==> src/rtl/ecc_scalar_sequencer.sv <==
// Left-to-right double-and-add scheduler: walks the latched scalar MSB->LSB and
// issues DBL/ADD (and LOAD when SEQ_LZ_SKIP_EN skips leading zeros) over op_req/op_ack.
module ecc_scalar_sequencer #(
    parameter int KEY_W = 512,
    parameter int IDX_W = 10
) (
    input  logic             clk,
    input  logic             rst_n,
    input  logic             start,
    input  logic [KEY_W-1:0] scalar,
    input  logic             op_ack,
    output logic             op_req,
    output logic [1:0]       op_code,
    output logic [IDX_W-1:0] bit_idx,
    output logic             busy,
    output logic             done,
    output logic             zero_scalar
);

    // Handshake: op_req is a level held with op_code/bit_idx stable until the
    // cycle op_ack is sampled high; an ack while op_req is low has no effect.
    typedef enum logic [2:0] {
        S_IDLE, S_SCAN, S_DBL, S_ADD, S_LOAD, S_NEXT, S_DONE
    } state_t;

    localparam logic [1:0]       OP_NONE = 2'b00;
    localparam logic [1:0]       OP_DBL  = 2'b01;
    localparam logic [1:0]       OP_ADD  = 2'b10;
    localparam logic [1:0]       OP_LOAD = 2'b11;
    localparam logic [IDX_W-1:0] TOP_IDX = IDX_W'(KEY_W - 1);
    localparam logic [IDX_W-1:0] IDX_ONE = IDX_W'(1);

    state_t           state;
    logic [KEY_W-1:0] k;
    logic [KEY_W-1:0] k_shift;
    logic             cur_bit;

    // Shift rather than index so the counter may be wider than log2(KEY_W).
    assign k_shift = k >> bit_idx;
    assign cur_bit = k_shift[0];

    always_ff @(posedge clk or negedge rst_n) begin
        if (!rst_n) begin
            state       <= S_IDLE;
            k           <= '0;
            op_req      <= 1'b0;
            op_code     <= OP_NONE;
            bit_idx     <= '0;
            busy        <= 1'b0;
            done        <= 1'b0;
            zero_scalar <= 1'b0;
        end else begin
            done <= 1'b0;
            case (state)
                S_IDLE: begin
                    if (start) begin
                        k           <= scalar;
                        bit_idx     <= TOP_IDX;
                        busy        <= 1'b1;
                        zero_scalar <= 1'b0;
`ifdef SEQ_LZ_SKIP_EN
                        state       <= S_SCAN;
`else
                        state       <= S_DBL;
                        op_req      <= 1'b1;
                        op_code     <= OP_DBL;
`endif
                    end
                end
`ifdef SEQ_LZ_SKIP_EN
                S_SCAN: begin
                    if (cur_bit) begin
                        state   <= S_LOAD;
                        op_req  <= 1'b1;
                        op_code <= OP_LOAD;
                    end else if (bit_idx == '0) begin
                        state       <= S_DONE;
                        done        <= 1'b1;
                        busy        <= 1'b0;
                        zero_scalar <= ~|k;
                    end else begin
                        bit_idx <= bit_idx - IDX_ONE;
                    end
                end
                S_LOAD: begin
                    if (op_ack) begin
                        state   <= S_NEXT;
                        op_req  <= 1'b0;
                        op_code <= OP_NONE;
                    end
                end
`endif
                S_DBL: begin
                    if (op_ack) begin
                        if (cur_bit) begin
                            // Back-to-back: ADD request follows the DBL ack with no bubble.
                            state   <= S_ADD;
                            op_code <= OP_ADD;
                        end else begin
                            state   <= S_NEXT;
                            op_req  <= 1'b0;
                            op_code <= OP_NONE;
                        end
                    end
                end
                S_ADD: begin
                    if (op_ack) begin
                        state   <= S_NEXT;
                        op_req  <= 1'b0;
                        op_code <= OP_NONE;
                    end
                end
                S_NEXT: begin
                    if (bit_idx == '0) begin
                        state       <= S_DONE;
                        done        <= 1'b1;
                        busy        <= 1'b0;
                        zero_scalar <= ~|k;
                    end else begin
                        bit_idx <= bit_idx - IDX_ONE;
                        state   <= S_DBL;
                        op_req  <= 1'b1;
                        op_code <= OP_DBL;
                    end
                end
                S_DONE: begin
                    state <= S_IDLE;
                end
                default: begin
                    state   <= S_IDLE;
                    op_req  <= 1'b0;
                    op_code <= OP_NONE;
                end
            endcase
        end
    end

endmodule

==> config.mk <==
export PLATFORM = asap7
export DESIGN_NAME = ecc_scalar_sequencer
export DESIGN_NICKNAME = d
export VERILOG_FILES = /design/src/rtl/ecc_scalar_sequencer.sv
export SDC_FILE = /design/constraint.sdc
export NUM_CORES = 1
export LEC_CHECK = 0
export ABC_AREA = 0
export BUFFER_PORTS_ARGS = -buffer_cell BUFx2_ASAP7_75t_R
export CAP_MARGIN = 20
export CORE_MARGIN = 3
export CORE_UTILIZATION = 45
export CORNER = WC
export DETAILED_ROUTE_END_ITERATION = 7
export PLACE_DENSITY = 0.67
export SLEW_MARGIN = 10
export SYNTH_ARGS = -nofsm -noshare
export SYNTH_HDL_FRONTEND = slang
export SYNTH_SLANG_ARGS = --single-unit
==> constraint.sdc <==
# times in ps, capacitances in fF
create_clock -name clk -period 800 [get_ports clk]
set_input_delay 160 -clock clk [delete_from_list [all_inputs] [get_ports clk]]
set_output_delay 160 -clock clk [all_outputs]
set_load 5 [all_outputs]
Word-level counts from Yosys, hierarchy flattened
Cells that the tools add are included.

cells by class
  bitwise gates (word level) = 1
  add/sub/neg operators = 1
  muxes and demuxes = 28
  shifts and indexed selects = 1
  reductions and logical operators = 11
  equal/unequal tests = 10

operators by type and width
  cell                                                 count
  OR reduction 512 bit                                 1
  right shift 512 x 10 -> 1 bit                        1
  2-to-1 mux 10 bit                                    2
  case mux 10 bit (2 select lines)                     1
  2-to-1 mux 3 bit                                     5
  inequality test 2 bit (second input constant)        6
  case mux 3 bit (4 select lines)                      1
  zero test 10 bit                                     1
  2-to-1 mux 1 bit                                     10
  2-to-1 mux 2 bit                                     5
  case mux 2 bit (5 select lines)                      1
  subtractor 10 x 1 -> 10 bit (second input constant)  1
  AND reduction 3 bit                                  3
  == test 3 x 2 -> 1 bit (second input constant)       2
  == test 3 bit (second input constant)                2
  AND reduction 6 bit                                  1
  case mux 1 bit (5 select lines)                      1
  AND reduction 5 bit                                  1
  case mux 1 bit (2 select lines)                      2
  zero test 3 bit                                      1
  AND reduction 2 bit                                  1
  nonzero test 2 bit                                   1
  zero test 1 bit                                      1
  NOT 1 bit                                            1

storage, ports and cells
  input port bits = 516
  register bits after elaboration = 531
  logic and storage cells = 60

Logic depth before layout (Yosys ltp)
Gate-level depths: netlist (run 1).

  depth after elaboration = 4
  mapped depth = 13

Least setup slack after synthesis (run 1)
OpenSTA, ideal clock, no wires.

  kind = flip-flop to flip-flop
  start point = register bit_idx[0]
  end point = register state[1]
  clock period less this slack = 585.3 ps
  slack = 214.7 ps
  data arrival time = 550.6 ps
  buffers on the path = 4
  stages on the path, launching flop included = 14
  library setup time = 34.7 ps
  cells stage by stage = DFFASRHQNx1 -> BUFx6f -> BUFx12f -> BUFx6f -> BUFx3 -> AND2x2 -> AO21x1 -> AO222x2 -> OA221x2 -> AOI211x1 -> AOI21x1 -> AOI22x1 -> AO22x2 -> OA31x2

on the way
  longest elaborated chain between the ends = 4

RTL lines
  what                             RTL line  RTL
  start: declaration               14        output logic [IDX_W-1:0] bit_idx,
  start signal: assignment         120       bit_idx <= bit_idx - IDX_ONE;
  right shift 512 x 10 -> 1 bit    39        assign k_shift = k >> bit_idx;
  2-to-1 mux 3 bit                 95        if (cur_bit) begin
  2-to-1 mux 3 bit                 94        if (op_ack) begin
  case mux 3 bit (4 select lines)  54        case (state)
  end signal: assignment           44        state <= S_IDLE;
  end signal: assignment           97        state <= S_ADD;
  end signal: assignment           100       state <= S_NEXT;
  end: declaration                 33        state_t state;

No other way between the ends. The select of a mux whose other input is x is not followed.
A chain may end at the register's enable or synchronous reset.

Worst setup path in the final report (run 1)
  start point = register bit_idx[1]
  end point = register state[2]

on the way
  longest elaborated chain between the ends = 4
  elaborated cells on any way between the ends = 6
  classes of those cells = shift (1); mux (4); reduce/logical (1)

RTL lines
  what                                 RTL line
  right shift 512 x 10 -> 1 bit        39
  2-to-1 mux 3 bit                     95
  2-to-1 mux 3 bit                     94
  case mux 3 bit (4 select lines) (*)  54

Every way passes the cells marked *; elsewhere a longest branch is shown, timed or not. The select of a mux whose other input is x is not followed.

==> qor.csv, run 1 <==
stage,metric,value,unit
outcome,status,"complete, no violations",
power_and_ir_drop,clock power share,15.2,%
final_layout,area taken by flip-flops and latches,201.3,um^2
flow_run,Max-cap violations,0,
setup_path,CP max stage delay,138,ps
cts,H-tree depth,2,
yosys,Mapped Cells,2933,
setup_path,cells along the critical path,"INVx3, AND2x2, OA211x2, OR5x1, AND3x1, OR3x1, AO221x1, AO22x2, NOR2x1",
yosys,Avg Inst Size Synth,0.1418,um^2
final_layout,final std cells w/o fill,4167,
floorplan,Ports,532,
grt,pin count of the biggest net entering global routing,115,
cts,Post-CTS Resized,0,
power_and_ir_drop,Max rail drop VDD,2563,uV
floorplan,starting density of the core,45.73,%
routing,via count,33210,
setup_path,crit path buf inv count,1,
final_layout,share of cells above drive strength 1,25.66,%
final_layout,Fillers,5089,
sta,TNS Setup,0,ps
grt,gr usage total,11.87,%
yosys,XOR/XNOR Fraction of Synth Area,0.1542,%
floorplan,core box area,909.5,um^2
floorplan,die height,36.40,um
routing,Routed WL,13700,um
placed_design,Cell Count Post-Placement,4105,
setup_path,crit path kind,register to register,
sta,Max Clk Rate,1.345,GHz
final_layout,Final nets,4381,
final_layout,area of the multi-input gates,188.6,um^2
cts,Post-CTS Setup Inserts,0,
power_and_ir_drop,Pwr per Cell Area,6681,nW/um^2
sta,Rel. slew slack,15.16,%
power_and_ir_drop,NetSw,1.223,mW
cts,worst-case clock buffer depth,3,
routing,TritonRoute pass-1 iters,4,
sta,Least-Margin Pin Slew,271.5,ps
setup_path,critical path startpoint category,register,
final_layout,fin util,53.84,%
sta,Final Setup Violations,0,
yosys,largest family of logic cells by synthesized area,simple AND/OR/NAND/NOR gates,
setup_path,"Max FO, Critical Path",26,
cts,Worst-path clk slew,24,ps
sta,final count of hold timing violations,0,
placed_design,dpl ws,76.05,ps
yosys,post-synthesis register bit count,531,
grt,total gr overflow,0,
yosys,simple-gate area share of the yosys netlist,24.14,%
cts,CTS Hold Buffers Added,0,
cts,Worst-Skew Late Latency,140,ps
setup_path,crit-path leading delay family,simple AND/OR/NAND/NOR gates,
sta,Period minus WS final,743.2,ps
power_and_ir_drop,sw frac,37.38,%
power_and_ir_drop,Leak,4571,nW
sta,max-slew violations,0,
placed_design,gp weighted congestion,0.6076,
setup_path,worst endpoint required time,900,ps
yosys,post-synthesis compound-gate area fraction,21.04,%
final_layout,ANT cells,0,
setup_path,WP data arrival,843,ps
yosys,Yosys cell types,41,
sta,worst hold margin,36.41,ps
final_layout,"commonest non-fill, non-tap cells in the layout","603 x AO21x1, 551 x BUFx2, 531 x DFFASRHQNx1, 531 x TIEHIx1, 369 x NOR2x1",
hold_path,HP Class,input pin to asynchronous set/reset pin,
floorplan,die area,1325,um^2
setup_path,Worst setup EP type,register,
grt,global-route wire length before repair,19000,um
power_and_ir_drop,Flop pwr share,41.5,%
cts,root buf cell,BUFx8,
yosys,area of the mapped netlist,415.9,um^2
routing,routed length per instance,3.288,um
setup_path,critical path's slowest cell,DFFASRHQNx1,
sta,final worst-path cycle share,92.91,%
placed_design,quantity of I/O buffers inserted on ports,531,
final_layout,"most common cell after layout, fill and taps aside",AO21x1,
routing,antenna-violating nets left,0,
cts,clock sinks,531,
floorplan,Die Span X,36.40,um
yosys,Adder-Cell Fraction of Synth Area,0,%
placed_design,HPWL after DPL,10260,um
routing,DR DRC count,0,
grt,vias in the first global route,28590,
yosys,number of synthesis warnings,1,
cts,CTS tree,done,
floorplan,row count,111,
final_layout,Layout area overhead,17.75,%
routing,initial detailed-routing violation count,1268,
sta,Worst Slack Setup Final,56.75,ps
power_and_ir_drop,Comb power frac,43.3,%
sta,Worst Clk Skew,15.53,ps
cts,total CTS buffers,34,
yosys,post-synthesis sequential area ratio,48.40,%
sta,RSZ-0062 raised after global routing,no,
power_and_ir_drop,internal power,2.044,mW
routing,routed vias/inst,7.969,
-- path summary, 6_finish.rpt --
check / end / start / depth (start not counted) / slack [ps]
worst min-delay path: k[104] / rst_n / 1 / 36
worst max register to register: state[2] / bit_idx[1] / 9 / 57
min in group clk: k[327] / scalar[327] / 2 / 50
worst max-delay path: state[2] / bit_idx[1] / 9 / 57
worst min register to register: bit_idx[9] / bit_idx[9] / 1 / 96
max in group asynchronous: k[392] / rst_n / 2 / 512
-- power groups by stage --
| stage | Clock [mW] | Sequential [mW] | Combinational, mW |
|---|---|---|---|
| after floorplan | 0 | 1.28 | 1.26 |
| after global placement | 0 | 1.36 | 1.38 |
| after detailed placement | 0 | 1.36 | 1.40 |
| after CTS | 0.500 | 1.35 | 1.40 |
| after global routing | 0.519 | 1.37 | 1.48 |
| final | 0.498 | 1.36 | 1.42 |
-- cell usage after synthesis, drive strengths merged --
cell | count | area [um^2]
AO21 | 603 | 52.75
DFFASRHQN | 531 | 201.3
NOR2 | 369 | 32.28
BUF | 234 | 18.20
NAND2 | 223 | 19.51
AND3 | 179 | 15.66
INV | 178 | 7.815
OA211 | 159 | 18.55
AND2 | 90 | 7.932
AND4 | 84 | 8.573
AND5 | 71 | 8.281
OR3 | 60 | 5.249
OA21 | 32 | 3.266
AO33 | 18 | 2.624
OAI21 | 15 | 1.750
OR2 | 12 | 1.050
OR4 | 11 | 1.123
AO221 | 9 | 1.312
AO222 | 9 | 1.575
AOI211 | 8 | 1.400
AOI22 | 8 | 1.166
AOI21 | 5 | 0.5832
OR5 | 5 | 0.5832
XNOR2 | 4 | 0.6415
AO22 | 3 | 0.4082
OA31 | 3 | 0.6561
AO211 | 2 | 0.4666
OA22 | 2 | 0.2916
AO31 | 1 | 0.2333
AO32 | 1 | 0.1166
NAND3 | 1 | 0.1604
OA221 | 1 | 0.2333
OAI22 | 1 | 0.1458
TIEHI | 1 | 0.04374
-- per-stage QoR --
stage	area [um^2]	total power, mW
after floorplan	439.1	2.543
after global routing	489.7	3.375
final	489.7	3.272
after CTS	489.1	3.252
after global placement	475.0	2.743
after detailed placement	475.0	2.755
-- state kept, by name, summed over array words and instances, names as in the netlist --
register     cells
bit_idx         10
busy             1
done             1
k              512
op_code          2
op_req           1
state            3
zero_scalar      1
-- cells by family (layout without fill, tap and decap cells) --
kind of cell,Yosys count,in the layout
other,1,531
xor gates and xnor gates,4,4
AOI/OAI and AO/OA,880,880
and+or+nand+nor,1105,1105
DFF,531,531
buffers and inverters,412,838
-- worst register-to-register path, delay by kind of cell, from the launching register on --
kind / cells / stage delay [ps]
compound gates: 3 / 215
flops: 1 / 138
buf+inv: 1 / 66
simple gates: 5 / 288
-- cell type report --
| type | instances | area share (%) |
|---|---|---|
| Multi-Input combinational cell | 1989 | 38.52 |
| Inverter | 178 | 1.623 |
| Clock buffer | 44 | 2.522 |
| Sequential cell | 531 | 41.10 |
| Tap cell | 278 | 1.655 |
| Tie cell | 531 | 4.743 |
| Timing Repair Buffer | 600 | 9.491 |
| Clock inverter | 16 | 0.3483 |
-- routing by layer --
metal	track usage [%]	routed length [um]	vias up	part of all wire, %
M4	6.012	2194	444	16
M5	5.907	1163	4	8.5
M3	20.95	5798	2693	42
M6	0	2	0	0.015
M7	0	0	-	0
M2	26.15	4541	18500	33
M1	-	-	11570	-
Power figures use the tool's default switching activity.
==> run 2: changes to the inputs <==
--- a/config.mk
+++ b/config.mk
@@ -6,6 +6,7 @@
 export NUM_CORES = 1
 export LEC_CHECK = 0
 export ABC_AREA = 0
+export ABC_CLOCK_PERIOD_IN_PS = 860
 export BUFFER_PORTS_ARGS = -buffer_cell BUFx2_ASAP7_75t_R
 export CAP_MARGIN = 20
 export CORE_MARGIN = 3
==> constraint.sdc (replaced) <==
# times in ps, capacitances in fF
create_clock -name clk -period 860 [get_ports clk]
set_input_delay 258 -clock clk [delete_from_list [all_inputs] [get_ports clk]]
set_output_delay 258 -clock clk [all_outputs]
set_load 5 [all_outputs]
==> run 2 against run 1 <==
Sequential share of layout area decreased by 0.066 points. Design area increased by 0.16%. First-iteration DRC count decreased by 9.9%. Count of clock-buffer cells in the layout increased by 6. Routed wire length decreased by 0.55%. Critical path type is now register to output pin. Non-clock buffer count increased by 7. Total power decreased by 6.8%. Combinational power decreased by 7%. Global-route usage about the same. Critical path depth decreased by 6. Clock skew decreased by 2.2 ps. Final cell count increased by 0.22%.
==> qor.csv, run 2 (synthesis results as in run 1) <==
stage,metric,value,unit,change
outcome,status,"complete, no violations",,unchanged
sta,TNS Setup,0,ps,unchanged
sta,worst hold margin,92.65,ps,was 36.41 ps
setup_path,WP data arrival,522,ps,was 843 ps
floorplan,Ports,532,,unchanged
routing,routed vias/inst,7.910,,was 7.969
grt,global-route wire length before repair,18980,um,was 19000 um
grt,pin count of the biggest net entering global routing,103,,was 115
routing,DR WL M4,2124,um,was 2194 um
final_layout,share of cells above drive strength 1,25.83,%,was 25.66%
grt,gr usage total,11.83,%,was 11.87%
setup_path,RR Startpoint,bit_idx[0],,was bit_idx[1]
routing,initial detailed-routing violation count,1143,,was 1268
floorplan,die height,36.40,um,unchanged
cts,CTS Hold Buffers Added,0,,unchanged
sta,final worst-path cycle share,90.73,%,
routing,TritonRoute pass-1 iters,4,,unchanged
sta,RSZ-0062 raised after global routing,no,,unchanged
setup_path,Worst setup EP type,output pin,,was register
floorplan,Die Span X,36.40,um,unchanged
floorplan,row count,111,,unchanged
routing,M2 Wirelength,4577,um,was 4541 um
final_layout,Layout area overhead,17.94,%,was 17.75%
hold_path,HP Class,register to register,,was input pin to asynchronous set/reset pin
final_layout,Fillers,5052,,was 5089
final_layout,Top Registers,"k x512, bit_idx x10, state x3",,unchanged
routing,M3 WL,5661,um,was 5798 um
power_and_ir_drop,Max rail drop VDD,2056,uV,was 2563 uV
placed_design,gp weighted congestion,0.6010,,was 0.6076
grt,vias in the first global route,28600,,was 28.59k
setup_path,FF-to-FF End,state[1],,was state[2]
routing,via count,33030,,was 33.21k
final_layout,max reg flops,512,,unchanged
placed_design,quantity of I/O buffers inserted on ports,531,,unchanged
flow_run,Max-cap violations,0,,unchanged
cts,worst-case clock buffer depth,3,,unchanged
hold_path,worst hold path startpoint,bit_idx[9],,
power_and_ir_drop,Leak,4585,nW,was 4571 nW
sta,max-slew violations,0,,unchanged
hold_path,worst hold stages,1,,
sta,Max Clk Rate,1.282,GHz,
final_layout,"commonest non-fill, non-tap cells in the layout","603 x AO21x1, 566 x BUFx2, 531 x DFFASRHQNx1, 531 x TIEHIx1, 369 x NOR2x1",,"was 603 x AO21x1, 551 x BUFx2, 531 x DFFASRHQNx1, 531 x TIEHIx1, 369 x NOR2x1"
grt,total gr overflow,0,,unchanged
cts,Post-CTS Resized,0,,unchanged
cts,Worst-path clk slew,23,ps,was 24 ps
setup_path,r2r worst-path depth,11,,was 9
final_layout,Final nets,4388,,was 4381
setup_path,critical path startpoint category,register,,unchanged
cts,root buf cell,BUFx8,,unchanged
sta,Least-Margin Pin Slew,276.8,ps,was 271.5 ps
final_layout,Final Cell Area,490.5,um^2,was 489.7 um^2
setup_path,Critical Path Start,bit_idx[4],,was bit_idx[1]
final_layout,ANT cells,0,,unchanged
cts,total CTS buffers,34,,unchanged
routing,DR DRC count,0,,unchanged
floorplan,starting density of the core,45.73,%,unchanged
placed_design,Placed Area,475.4,um^2,was 475.0 um^2
cts,H-tree depth,2,,unchanged
cts,clock sinks,531,,unchanged
cts,Post-CTS Setup Inserts,0,,unchanged
setup_path,worst endpoint required time,602,ps,was 900 ps
cts,CTS tree,done,,unchanged
placed_design,HPWL after DPL,10350,um,was 10260 um
cts,Worst-Skew Late Latency,137,ps,was 140 ps
floorplan,die area,1325,um^2,unchanged
routing,antenna-violating nets left,0,,unchanged
routing,routed length per instance,3.263,um,was 3.288 um
power_and_ir_drop,Pwr per Cell Area,6217,nW/um^2,was 6681 nW/um^2
final_layout,"Most flops, register",k,,unchanged
sta,final count of hold timing violations,0,,unchanged
sta,Worst Clk Skew,13.34,ps,was 15.53 ps
setup_path,"Max FO, Critical Path",9,,was 26
setup_path,crit path capture,bit_idx[4],,was state[2]
routing,Routed WL,13630,um,was 13700 um
sta,Final Setup Violations,0,,unchanged
setup_path,crit path kind,register to output pin,,was register to register
setup_path,R2R setup slack,102,ps,was 57 ps
power_and_ir_drop,"Power, Total",3.049,mW,was 3.272 mW
sta,Rel. slew slack,13.50,%,was 15.16%
final_layout,"most common cell after layout, fill and taps aside",AO21x1,,unchanged
floorplan,core box area,909.5,um^2,unchanged
sta,Period minus WS final,780.3,ps,
## run 2: stage by stage
stage / setup WS [ps] / util [%] / std cells
global route: 64.30 / 53.93 / 4176
detailed placement: 122.3 / 52.27 / 4113
floorplan: 274.7 / - / 3463
finish: 79.75 / 53.93 / 4176
CTS: 80.17 / 53.88 / 4175
global placement: 125.6 / 52.27 / 4113
## run 2: critical path, stage by stage (launching register included)
cell,delay (ps)
DFFASRHQNx1,156
INVx1,81
BUFx2,84
BUFx2,63
## run 2: worst min path at each step
stage	slack, ps	to
floorplan	89	bit_idx[9]
global placement	93	bit_idx[9]
detailed placement	94	bit_idx[9]
CTS	93	bit_idx[9]
global route	99	bit_idx[9]
finish	93	bit_idx[9]
## run 2: layout make-up
| type | instances | area (um^2) | share of cell area (%) |
|---|---|---|---|
| Sequential cell | 531 | 201.3 | 41.04 |
| Timing Repair Buffer | 607 | 46.61 | 9.503 |
| Clock buffer | 50 | 13.19 | 2.690 |
| Clock inverter | 12 | 1.516 | 0.3091 |
| Tap cell | 278 | 8.106 | 1.653 |
| Multi-Input combinational cell | 1989 | 188.6 | 38.45 |
| Inverter | 178 | 7.946 | 1.620 |
| Tie cell | 531 | 23.23 | 4.735 |
## run 2: power breakdown
group / switching, mW / internal, mW
Sequential: 0.288 / 0.970
Clock: 0.213 / 0.256
Combinational: 0.629 / 0.689
Total: 1.13 / 1.92
## run 2: layer usage
layer,up-vias,share of wire [%],global-route usage [%]
M1,11590,-,-
M2,18320,34,26.15
M3,2647,42,20.56
M4,471,16,5.896
M5,10,9.1,6.309
M6,2,0.11,0
M7,-,0,0
==> run 3: changes to the inputs <==
--- a/config.mk
+++ b/config.mk
@@ -9,11 +9,13 @@
 export ABC_CLOCK_PERIOD_IN_PS = 860
 export BUFFER_PORTS_ARGS = -buffer_cell BUFx2_ASAP7_75t_R
 export CAP_MARGIN = 20
+export CORE_ASPECT_RATIO = 0.7
 export CORE_MARGIN = 3
 export CORE_UTILIZATION = 45
 export CORNER = WC
 export DETAILED_ROUTE_END_ITERATION = 7
 export PLACE_DENSITY = 0.67
+export RECOVER_POWER = 50
 export SLEW_MARGIN = 10
 export SYNTH_ARGS = -nofsm -noshare
 export SYNTH_HDL_FRONTEND = slang
==> run 3 against run 2 <==
The run now ends with slew limit unresolved. Routed wire length is 0.16% higher. Final cell count is 1.4% lower. Sequential share of layout area is 0.35 points higher. Worst setup slack worse by 30 ps. Global-route usage is 0.17 points lower. Combinational power hardly changed. Count of clock-buffer cells in the layout is 5 lower. Hold slack better by 3.2 ps. Register-to-register slack worse by 24 ps. Die area is 0.44% higher. Largest power group unchanged.
==> qor.csv, run 3 (synthesis results as in run 1) <==
stage,metric,value,unit,change
cts,root buf cell,BUFx8,,unchanged
routing,antenna-violating nets left,0,,unchanged
outcome,status,"complete, but fails checks",,"was complete, no violations"
floorplan,die height,31.44,um,was 36.40 um
sta,Least-Margin Pin Slew,599.8,ps,was 276.8 ps
sta,Max Clk Rate,1.235,GHz,was 1.282 GHz
setup_path,Critical Path Start,bit_idx[0],,was bit_idx[4]
grt,total gr overflow,0,,unchanged
power_and_ir_drop,Max rail drop VDD,2360,uV,was 2056 uV
routing,M3 WL,5637,um,was 5661 um
setup_path,worst endpoint required time,602,ps,about the same
grt,gr usage total,11.66,%,was 11.83%
sta,TNS Setup,0,ps,unchanged
final_layout,max reg flops,512,,unchanged
sta,Period minus WS final,810.0,ps,was 780.3 ps
floorplan,die area,1331,um^2,was 1325 um^2
routing,Routed WL,13650,um,was 13630 um
cts,H-tree depth,1,,was 2
sta,final worst-path cycle share,94.19,%,was 90.73%
sta,max-slew violations,461,,was 0
placed_design,quantity of I/O buffers inserted on ports,531,,unchanged
final_layout,final std cells w/o fill,4116,,was 4176
sta,final count of hold timing violations,0,,unchanged
routing,routed vias/inst,8.137,,was 7.910
final_layout,"Most flops, register",k,,unchanged
placed_design,Cell Count Post-Placement,4061,,was 4113
final_layout,"most common cell after layout, fill and taps aside",AO21x1,,unchanged
floorplan,starting density of the core,45.64,%,was 45.73%
final_layout,Top Registers,"k x512, bit_idx x10, state x3",,unchanged
outcome,failing checks,slew limit,,
routing,TritonRoute pass-1 iters,4,,unchanged
cts,total CTS buffers,30,,was 34
cts,worst-case clock buffer depth,3,,unchanged
routing,M2 Wirelength,4586,um,was 4577 um
routing,DR WL M4,2021,um,was 2124 um
routing,DR DRC count,0,,unchanged
power_and_ir_drop,Leak,4508,nW,was 4585 nW
final_layout,"commonest non-fill, non-tap cells in the layout","603 x AO21x1, 565 x BUFx2, 531 x DFFASRHQNx1, 531 x TIEHIx1, 369 x NOR2x1",,"was 603 x AO21x1, 566 x BUFx2, 531 x DFFASRHQNx1, 531 x TIEHIx1, 369 x NOR2x1"
final_layout,share of cells above drive strength 1,25.55,%,was 25.83%
final_layout,Final nets,4376,,was 4388
cts,CTS tree,done,,unchanged
hold_path,worst hold path startpoint,bit_idx[9],,unchanged
setup_path,RR Startpoint,bit_idx[0],,unchanged
grt,global-route wire length before repair,19020,um,was 18980 um
cts,Post-CTS Setup Inserts,0,,unchanged
cts,Post-CTS Resized,0,,unchanged
flow_run,Max-cap violations,0,,unchanged
floorplan,row count,93,,was 111
power_and_ir_drop,Pwr per Cell Area,6199,nW/um^2,was 6217 nW/um^2
routing,initial detailed-routing violation count,1091,,was 1143
routing,via count,33490,,was 33.03k
sta,RSZ-0062 raised after global routing,no,,unchanged
setup_path,"Max FO, Critical Path",84,,was 9
final_layout,ANT cells,0,,unchanged
hold_path,HP Class,register to register,,unchanged
placed_design,HPWL after DPL,10250,um,was 10350 um
routing,routed length per instance,3.316,um,was 3.263 um
floorplan,Die Span X,42.34,um,was 36.40 um
setup_path,Worst setup EP type,output pin,,unchanged
cts,Worst-Skew Late Latency,153,ps,was 137 ps
cts,clock sinks,531,,unchanged
placed_design,gp weighted congestion,0.6007,,was 0.6010
floorplan,Ports,532,,unchanged
setup_path,crit path kind,register to output pin,,unchanged
final_layout,Layout area overhead,16.94,%,was 17.94%
sta,Worst Clk Skew,18.30,ps,was 13.34 ps
sta,Rel. slew slack,-87.45,%,was 13.50%
floorplan,core box area,911.2,um^2,was 909.5 um^2
cts,CTS Hold Buffers Added,0,,unchanged
sta,Final Setup Violations,0,,unchanged
grt,vias in the first global route,28720,,was 28.60k
setup_path,WP data arrival,552,ps,was 522 ps
setup_path,critical path startpoint category,register,,unchanged
final_layout,Fillers,4991,,was 5052
grt,pin count of the biggest net entering global routing,87,,was 103
cts,Worst-path clk slew,27,ps,was 23 ps
run 3: cell count changes in the layout (fill, tap and decap cells not counted), moves of 2 or more:
cell,delta
INVx3,-6
BUFx8,-4
BUFx10,+2
BUFx6f,-5
INVx6,-2
INVx4,+4
INVx2,+2
BUFx16f,-4
run 3: final timing paths:
kind | depth (start not counted) | slack [ps] | end
max in group asynchronous | 2 | 201 | k[360]
hold reg to reg | 1 | 96 | bit_idx[9]
setup reg to reg | 10 | 77 | state[1]
min in group asynchronous | 1 | 216 | k[92]
hold / removal | 1 | 96 | bit_idx[9]
setup / recovery | 3 | 50 | bit_idx[0]
run 3: stage by stage:
step           power [mW]  instance area, um^2  worst slack [ps]  utilization (%)  hold WS, ps
3_5_place_dp        2.559                473.5             112.2            51.96        95.61
2_1_floorplan       2.365                439.1             274.7                -        88.82
4_1_cts             2.998                486.9             50.96            53.43        95.48
6_report            3.015                486.3             49.98            53.37        95.80
3_3_place_gp        2.547                473.5             116.0            51.96        95.40
5_1_grt             3.108                486.3             32.83            53.37        98.34
run 3: layout make-up:
type	count	area, um^2	share of cell area (%)
flip-flops and latches	531	201.3	41.39
clock buffers	45	11.80	2.425
tie cells	531	23.23	4.776
well taps	233	6.794	1.397
clock inverters	10	1.560	0.3208
multi-input cells	1989	188.6	38.77
repair buffers	599	45.20	9.293
inverters	178	7.917	1.628
run 3: report_power, final:
group	switching, mW	leakage, nW	total [mW]	internal, mW
Combinational	0.628	3000	1.32	0.687
Clock	0.209	268	0.440	0.231
Sequential	0.286	1240	1.26	0.970
Total	1.12	4510	3.01	1.89
run 3: worst max-delay path: stages, from the launching register on:
cell and delay (ps):
DFFASRHQNx1 135, INVx6 100, BUFx2 82, BUFx2 55
run 3: metal layers:
layer	up-vias	part of all wire [%]	global-route usage, %
M6	0	0.0073	0
M3	2742	41	20.03
M4	558	15	5.175
M2	18620	34	25.91
M7	-	0	0
M1	11560	-	-
M5	10	10	7.017
